`src/rtl/cci_mpf_fiu_responder_if.sv`:
```
// CCI-style request/response bundle between an AFU-side master and the FIU responder.
// Carries both request channels, both response channels and the overflow flag.
interface cci_mpf_fiu_responder_if;
  logic         c0_tx_valid;
  logic [41:0]  c0_tx_addr;
  logic [15:0]  c0_tx_mdata;
  logic         c0_tx_alm_full;
  logic         c1_tx_valid;
  logic [41:0]  c1_tx_addr;
  logic [15:0]  c1_tx_mdata;
  logic [511:0] c1_tx_data;
  logic         c1_tx_alm_full;
  logic         c0_rx_valid;
  logic [15:0]  c0_rx_mdata;
  logic [511:0] c0_rx_data;
  logic         c1_rx_valid;
  logic [15:0]  c1_rx_mdata;
  logic         ovf_err;

  modport master (
    output c0_tx_valid, c0_tx_addr, c0_tx_mdata,
    output c1_tx_valid, c1_tx_addr, c1_tx_mdata, c1_tx_data,
    input  c0_tx_alm_full, c1_tx_alm_full,
    input  c0_rx_valid, c0_rx_mdata, c0_rx_data,
    input  c1_rx_valid, c1_rx_mdata, ovf_err
  );

  modport slave (
    input  c0_tx_valid, c0_tx_addr, c0_tx_mdata,
    input  c1_tx_valid, c1_tx_addr, c1_tx_mdata, c1_tx_data,
    output c0_tx_alm_full, c1_tx_alm_full,
    output c0_rx_valid, c0_rx_mdata, c0_rx_data,
    output c1_rx_valid, c1_rx_mdata, ovf_err
  );
endinterface

```
`src/rtl/cci_mpf_fiu_responder.sv`:
```
// Fixed-latency FIU responder: per-channel timestamped FIFOs, in-order replies.
// Optional macro CCI_MPF_FIU_RESP_CHECK_EN makes dropped requests set sticky ovf_err.
module cci_mpf_fiu_resp_chan #(
  parameter int FIFO_LOG      = 4,
  parameter int LATENCY       = 8,
  parameter int ALMFULL_SLACK = 4
) (
  input  logic        clk,
  input  logic        reset_n,
  input  logic [15:0] now_i,
  input  logic        valid_i,
  input  logic [41:0] addr_i,
  input  logic [15:0] mdata_i,
  output logic        deq_o,
  output logic [41:0] head_addr_o,
  output logic        drop_o,
  output logic        alm_full_o,
  output logic        rx_valid_o,
  output logic [15:0] rx_mdata_o
);
  localparam int DEPTH = 1 << FIFO_LOG;
  localparam int CW    = FIFO_LOG + 1;

  logic [41:0]         addr_mem  [DEPTH];
  logic [15:0]         mdata_mem [DEPTH];
  logic [15:0]         stamp_mem [DEPTH];
  logic [FIFO_LOG-1:0] wr_q, rd_q;
  logic [CW-1:0]       cnt_q, cnt_d;
  logic                alm_q, alm_d;
  logic                vld_q;
  logic [15:0]         mdata_q;
  logic                full, enq;
  logic [15:0]         age;

  // Full is judged on occupancy before this edge's dequeue.
  always_comb begin
    full   = (cnt_q == CW'(DEPTH));
    enq    = valid_i & ~full;
    drop_o = valid_i & full;
    age    = now_i - stamp_mem[rd_q];
    deq_o  = (cnt_q != '0) && (age >= 16'(LATENCY));
    cnt_d  = cnt_q + CW'(enq) - CW'(deq_o);
    alm_d  = (cnt_d >= CW'(DEPTH - ALMFULL_SLACK));
  end

  assign head_addr_o = addr_mem[rd_q];

  // Storage only; pointers and count carry validity.
  always_ff @(posedge clk) begin
    if (enq) begin
      addr_mem[wr_q]  <= addr_i;
      mdata_mem[wr_q] <= mdata_i;
      stamp_mem[wr_q] <= now_i;
    end
  end

  // Pointer/occupancy bookkeeping and registered response.
  always_ff @(posedge clk or negedge reset_n) begin
    if (!reset_n) begin
      wr_q    <= '0;
      rd_q    <= '0;
      cnt_q   <= '0;
      alm_q   <= 1'b0;
      vld_q   <= 1'b0;
      mdata_q <= '0;
    end else begin
      if (enq)   wr_q <= wr_q + 1'b1;
      if (deq_o) rd_q <= rd_q + 1'b1;
      cnt_q <= cnt_d;
      alm_q <= alm_d;
      vld_q <= deq_o;
      if (deq_o) mdata_q <= mdata_mem[rd_q];
    end
  end

  assign alm_full_o = alm_q;
  assign rx_valid_o = vld_q;
  assign rx_mdata_o = mdata_q;
endmodule

module cci_mpf_fiu_responder #(
  parameter int FIFO_LOG      = 4,
  parameter int LATENCY       = 8,
  parameter int ALMFULL_SLACK = 4
) (
  input  logic clk,
  input  logic reset_n,
  cci_mpf_fiu_responder_if.slave bus
);
  logic [15:0]  now_q;
  logic         deq0, deq1, drop0, drop1;
  logic [41:0]  head0, head1;
  logic [511:0] data_d, data_q;
  logic         unused_bits;

  // Free-running timestamp source.
  always_ff @(posedge clk or negedge reset_n) begin
    if (!reset_n) now_q <= '0;
    else          now_q <= now_q + 16'd1;
  end

  cci_mpf_fiu_resp_chan #(
    .FIFO_LOG(FIFO_LOG), .LATENCY(LATENCY),
    .ALMFULL_SLACK(ALMFULL_SLACK)
  ) u_c0 (
    .clk(clk), .reset_n(reset_n), .now_i(now_q),
    .valid_i(bus.c0_tx_valid), .addr_i(bus.c0_tx_addr),
    .mdata_i(bus.c0_tx_mdata), .deq_o(deq0),
    .head_addr_o(head0), .drop_o(drop0),
    .alm_full_o(bus.c0_tx_alm_full),
    .rx_valid_o(bus.c0_rx_valid),
    .rx_mdata_o(bus.c0_rx_mdata)
  );

  cci_mpf_fiu_resp_chan #(
    .FIFO_LOG(FIFO_LOG), .LATENCY(LATENCY),
    .ALMFULL_SLACK(ALMFULL_SLACK)
  ) u_c1 (
    .clk(clk), .reset_n(reset_n), .now_i(now_q),
    .valid_i(bus.c1_tx_valid), .addr_i(bus.c1_tx_addr),
    .mdata_i(bus.c1_tx_mdata), .deq_o(deq1),
    .head_addr_o(head1), .drop_o(drop1),
    .alm_full_o(bus.c1_tx_alm_full),
    .rx_valid_o(bus.c1_rx_valid),
    .rx_mdata_o(bus.c1_rx_mdata)
  );

  // Read data: every 64-bit word is the line address tagged with its index.
  always_comb begin
    data_d = '0;
    for (int i = 0; i < 8; i++)
      data_d[i*64 +: 64] = {head0, 19'b0, 3'(i)};
  end

  // Capture read data only when a read response issues.
  always_ff @(posedge clk or negedge reset_n) begin
    if (!reset_n)  data_q <= '0;
    else if (deq0) data_q <= data_d;
  end

  assign bus.c0_rx_data = data_q;

`ifdef CCI_MPF_FIU_RESP_CHECK_EN
  logic ovf_q;

  // Sticky overflow flag, cleared only by reset.
  always_ff @(posedge clk or negedge reset_n) begin
    if (!reset_n) ovf_q <= 1'b0;
    else          ovf_q <= ovf_q | drop0 | drop1;
  end

  assign bus.ovf_err = ovf_q;
  assign unused_bits = ^{bus.c1_tx_data, head1, deq1};
`else
  assign bus.ovf_err = 1'b0;
  assign unused_bits = ^{bus.c1_tx_data, head1, deq1, drop0, drop1};
`endif
endmodule

```
`src/flat_wrapper.sv`:
```
// flat-port wrapper written by rule: the top's interface ports become plain ports
module cci_mpf_fiu_responder_flat 
#(
  parameter int FIFO_LOG      = 4,
  parameter int LATENCY       = 8,
  parameter int ALMFULL_SLACK = 4
)
  (clk, reset_n, bus_c0_tx_valid, bus_c0_tx_addr, bus_c0_tx_mdata, bus_c1_tx_valid, bus_c1_tx_addr, bus_c1_tx_mdata, bus_c1_tx_data, bus_c0_tx_alm_full, bus_c1_tx_alm_full, bus_c0_rx_valid, bus_c0_rx_mdata, bus_c0_rx_data, bus_c1_rx_valid, bus_c1_rx_mdata, bus_ovf_err);
  cci_mpf_fiu_responder_if bus_i ();
  input  logic clk;
  input  logic reset_n;
  input wire logic [$bits(bus_i.c0_tx_valid)-1:0] bus_c0_tx_valid;
  input wire logic [$bits(bus_i.c0_tx_addr)-1:0] bus_c0_tx_addr;
  input wire logic [$bits(bus_i.c0_tx_mdata)-1:0] bus_c0_tx_mdata;
  input wire logic [$bits(bus_i.c1_tx_valid)-1:0] bus_c1_tx_valid;
  input wire logic [$bits(bus_i.c1_tx_addr)-1:0] bus_c1_tx_addr;
  input wire logic [$bits(bus_i.c1_tx_mdata)-1:0] bus_c1_tx_mdata;
  input wire logic [$bits(bus_i.c1_tx_data)-1:0] bus_c1_tx_data;
  output wire logic [$bits(bus_i.c0_tx_alm_full)-1:0] bus_c0_tx_alm_full;
  output wire logic [$bits(bus_i.c1_tx_alm_full)-1:0] bus_c1_tx_alm_full;
  output wire logic [$bits(bus_i.c0_rx_valid)-1:0] bus_c0_rx_valid;
  output wire logic [$bits(bus_i.c0_rx_mdata)-1:0] bus_c0_rx_mdata;
  output wire logic [$bits(bus_i.c0_rx_data)-1:0] bus_c0_rx_data;
  output wire logic [$bits(bus_i.c1_rx_valid)-1:0] bus_c1_rx_valid;
  output wire logic [$bits(bus_i.c1_rx_mdata)-1:0] bus_c1_rx_mdata;
  output wire logic [$bits(bus_i.ovf_err)-1:0] bus_ovf_err;
  assign bus_i.c0_tx_valid = bus_c0_tx_valid;
  assign bus_i.c0_tx_addr = bus_c0_tx_addr;
  assign bus_i.c0_tx_mdata = bus_c0_tx_mdata;
  assign bus_i.c1_tx_valid = bus_c1_tx_valid;
  assign bus_i.c1_tx_addr = bus_c1_tx_addr;
  assign bus_i.c1_tx_mdata = bus_c1_tx_mdata;
  assign bus_i.c1_tx_data = bus_c1_tx_data;
  assign bus_c0_tx_alm_full = bus_i.c0_tx_alm_full;
  assign bus_c1_tx_alm_full = bus_i.c1_tx_alm_full;
  assign bus_c0_rx_valid = bus_i.c0_rx_valid;
  assign bus_c0_rx_mdata = bus_i.c0_rx_mdata;
  assign bus_c0_rx_data = bus_i.c0_rx_data;
  assign bus_c1_rx_valid = bus_i.c1_rx_valid;
  assign bus_c1_rx_mdata = bus_i.c1_rx_mdata;
  assign bus_ovf_err = bus_i.ovf_err;
  cci_mpf_fiu_responder #(.FIFO_LOG(FIFO_LOG), .LATENCY(LATENCY), .ALMFULL_SLACK(ALMFULL_SLACK)) u_core (.clk(clk), .reset_n(reset_n), .bus(bus_i));
endmodule
```
`config.mk`:
```
export PLATFORM = asap7
export DESIGN_NAME = cci_mpf_fiu_responder_flat
export DESIGN_NICKNAME = d
export VERILOG_FILES = /design/src/rtl/cci_mpf_fiu_responder_if.sv /design/src/rtl/cci_mpf_fiu_responder.sv /design/src/flat_wrapper.sv
export SDC_FILE = /design/constraint.sdc
export NUM_CORES = 2
export LEC_CHECK = 0
export ABC_AREA = 0
export BUFFER_PORTS_ARGS = -buffer_cell BUFx2_ASAP7_75t_R
export CORE_ASPECT_RATIO = 1.5
export CORE_UTILIZATION = 40
export CORNER = BC
export CTS_CLUSTER_DIAMETER = 50
export CTS_CLUSTER_SIZE = 8
export DETAILED_ROUTE_END_ITERATION = 8
export GPL_TIMING_DRIVEN = 0
export PLACE_DENSITY = 0.65
export SLEW_MARGIN = 30
export SYNTH_ARGS = -nofsm -noshare
export SYNTH_HDL_FRONTEND = slang
export SYNTH_SLANG_ARGS = --single-unit
```
`constraint.sdc`:
```
# times in ps, capacitances in fF
create_clock -name clk -period 640 [get_ports clk]
set_input_delay 96 -clock clk [delete_from_list [all_inputs] [get_ports clk]]
set_output_delay 96 -clock clk [all_outputs]
set_load 0.5 [all_outputs]
```
==> out/results.ini <==
[power]
clkPwrFrac_pct = 24.6
seqPwrFrac_pct = 30.7
combPwrFrac_pct = 44.7
internal-power_uw = 21090
vdd_drop_max_mv = 5.971
p_sw_uw = 10520
powerDensity_mw_per_mm2 = 21340
leakage_uw = 0.9555
switching_share_pct = 33.28

[clock_network]
cts.path.max_buffers = 4
insertion_delay_ps = 101
root_buffer = BUFx16f
cts_tree = built
clkSinkCount = 1817
h-tree-depth = 5
numCtsBuffers = 269
path_clk_slew_ps = 9

[logic_synthesis]
async_flop_share_pct = 6.659
seq_area_frac_synth_pct = 41.88
synthCells = 10380
synth_area_mm2 = 0.001290
synth.distinct_cells = 50
syn-mean-instance-area_um2 = 0.1243
synth_warnings = 1
ys_ff_latch = 1817
synth_flop_cell = DFFHQNx1

[run]
drv_cap = 0

[routing]
wl_m4_um = 5123
dr.pass1.iters = 6
drt_iter0_drc = 2259
wl_m2_um = 13050
ant_nets = 0
drt_wl_total_um = 45520
route.detailed.wl_per_inst_um = 3.755
vias = 103700
via_per_inst = 8.551
wl_m3_um = 23910
drc = 0

[worst_setup_path]
crit_path_end = u_core.u_c1.alm_full_o
crit_chain = BUFx2 > INVx1 > AND2x2 > BUFx3 > AO22x1 > OA33x2 > AND3x1 > AND5x1 > AOI22x1 > AND3x1 > XNOR2x2 > AND4x1 > AND5x1 > AO21x2 > XNOR2x2 > NOR2x1 > FAx1 > OR4x1 > INVx1 > AO21x1 > XNOR2x2 > AO211x2
critPathTopFamily = simple AND/OR/NAND/NOR gates
startpoint = u_core.u_c1.rd_q[2]
path_class = flip-flop to flip-flop
critPathCaptureType = flip-flop
max_stage_delay_ps = 42
worstRegToRegCells = 22
critPathBufInv = 4
arrival_ps = 707
cp_max_fo = 10
reg2reg_from = u_core.u_c1.rd_q[2]
r2r_end = u_core.u_c1.alm_full_o
worst_setup_path_start_kind = flip-flop
cp.depth = 22
cp_slowest_cell = AND5x1
worstPathRequired_ps = 722
rrSetupSlack_ps = 14
crit_top_cell = XNOR2x2

[sta]
rsz0062_at_grt = false
fin_skew_ps = 11.87
finalHoldViolCount = 0
worst_slew_pin_slew_ps = 139.4
period_needed_ps = 625.8
timing.fmax_mhz = 1598
post-route-period-util_pct = 97.78
report.final.setup_viol = 0
finalSetupTns_ps = 0
report.final.slew_viol_count = 0
relSlewSlack_pct = 56.43

[floorplan]
die_area_mm2 = 0.003462
die_h_um = 71.56
fp.coreArea_mm2 = 0.003215
std_cell_rows = 257
floorplan.initialDensity_pct = 40.14
ios = 1181
die_w_um = 48.38

[global_route]
grt_pass1_vias = 90200
overflow = 0
grt_pass1_wl_um = 61350
grt_max_degree = 41
grt_usage_pct = 15.03

[placed_design]
placed_cells = 11780
gp_congestion = 0.6485
dp_hpwl_um = 34020
io_buffers = 461

[final_layout]
diodes = 0
fin_cells = 12120
n_fill_cell = 15420
layout.nets = 12040
area_delta_synth_final_pct = 14.81
drive_above_1_share_pct = 35.16

[min_path]
min_path_type = input port to asynchronous set/reset pin

[run_status]
outcome = finished clean

sequential cells by signal (all words and copies together), names as in the netlist:
name                    flops
u_core.u_c0.rd_q            4
u_core.u_c0.alm_full_o      1
u_core.u_c1.cnt_q           5
u_core.u_c0.rx_mdata_o     16
u_core.u_c0.stamp_mem     256
u_core.u_c1.wr_q            4
u_core.bus.c0_rx_data      43
u_core.u_c0.rx_valid_o      1
u_core.u_c1.stamp_mem     256
u_core.now_q               16
u_core.u_c1.mdata_mem     256
u_core.u_c1.rd_q            4
u_core.u_c1.rx_valid_o      1
u_core.u_c0.wr_q            4
u_core.u_c1.rx_mdata_o     16
u_core.u_c0.cnt_q           5
u_core.u_c1.alm_full_o      1
u_core.u_c0.addr_mem      672
u_core.u_c0.mdata_mem     256
cells in the mapped netlist, types with 12 or more instances:
cell         number  share of area, %
AO22x1           29              0.29
AND4x1           20              0.16
XOR2x2           12              0.15
BUFx3            25              0.17
OR3x1           355               2.4
MAJx2            15              0.15
AO211x2          15              0.27
NOR2x1          695               4.7
OA211x2         709               6.4
OR2x2            98              0.66
OA21x2          509               4.0
OA33x2           14              0.16
AND2x2          397               2.7
BUFx2          1336               7.5
NAND2x1        1128               7.6
DFFHQNx1       1696                38
AND3x1          574               3.9
AOI211x1         13              0.18
XNOR2x2          51              0.63
OAI21x1          94              0.85
AOI21x1         124               1.1
INVx1           760               2.6
AOI22x1          24              0.27
NAND3x1          12              0.15
AO21x1         1438               9.7
DFFASRHQNx1     121               3.6
OR4x1            35              0.28
power by group through the flow:
stage / logic (uW) / registers [uW] / clock network [uW]
final: 14100 / 9690 / 7790
after global routing: 14500 / 9790 / 7930
after CTS: 13900 / 9680 / 7770
after detailed placement: 13800 / 9790 / 0
after global placement: 13700 / 9760 / 0
after floorplan: 11100 / 9660 / 0
layer usage:
metal	part of all wire (%)	global-route usage, %
M2	29	27.79
M4	11	3.597
M3	53	34.37
M5	7.2	6.661
M6	0.057	0.03218
M7	0.27	0.3526
placed cells by master (no fill, tap or decap), types with 15 or more instances in the layout:
master and n:
BUFx3 37, DFFHQNx1 1696, TIEHIx1 121, NAND2x1 1128, XNOR2x2 51, DFFASRHQNx1 121
OAI21x1 94, MAJx2 15, BUFx24 245, AND3x1 574, OA21x2 509, BUFx16f 36
NOR2x1 694, TIELOx1 165, OR2x2 98, OR3x1 355, AO211x2 15, AO21x1 1438
INVx1 759, AND2x2 397, AOI21x1 124, AND4x1 19, AO22x1 29, OR4x1 34
OA211x2 709, AOI22x1 24, BUFx2 1839
how the worst min path moves through the flow:
stage,start,endpoint,slack [ps],cells past startpoint
after floorplan,u_core.now_q[0],u_core.now_q[0],32,0
after global placement,u_core.now_q[0],u_core.now_q[0],33,0
after detailed placement,u_core.now_q[0],u_core.now_q[0],34,0
after CTS,reset_n,u_core.bus.c0_rx_data[479],5,2
after global routing,reset_n,u_core.bus.c0_rx_data[479],10,2
final,reset_n,u_core.bus.c0_rx_data[479],14,2
cell families after synthesis:
family	share of synthesized area (%)
and+or+nand+nor	22.86
AOI/OAI and AO/OA	23.84
buffers and inverters	10.41
DFF	41.88
xor gates and xnor gates	0.8237
adders and majority gates	0.1842
other	0.006779
area by class of cell:
| type | count | area (um2) | share of cell area, % |
|---|---|---|---|
| Tap cell | 643 | 18.75 | 1.266 |
| Tie cell | 286 | 12.51 | 0.8444 |
| Buffer | 1368 | 101.0 | 6.814 |
| Clock inverter | 12 | 2.872 | 0.1939 |
| Multi-Input combinational cell | 6431 | 615.7 | 41.56 |
| Timing Repair Buffer | 469 | 35.06 | 2.367 |
| Sequential cell | 1817 | 540.4 | 36.48 |
| Clock buffer | 333 | 121.8 | 8.219 |
| Inverter | 764 | 33.50 | 2.262 |
stage by stage:
stage                     util [%]  worst slack (ps)  power (uW)  instance area [um2]  hold slack, ps
after floorplan                  -             85.33       20800                 1303           31.64
after global routing         46.08            0.2208       32180                 1482           9.937
after detailed placement     42.18            -6.528       23620                 1356           34.20
final                        46.08             14.18       31620                 1482           14.05
after global placement       42.15            -5.068       23470                 1355           33.27
after CTS                    46.08           0.04913       31370                 1482           4.576
timing repair:
item | in CTS | in global routing
resized for setup | 17 | 4
cloned | 1 | 0
setup buffers | 3 | 0
endpoints found under the setup margin | 2 | 3
hold buffers | 1 | 0
hold endpoints to repair | 10 | 0
pin swaps | 4 | 6
No activity file was read; power rests on OpenSTA's default activity.
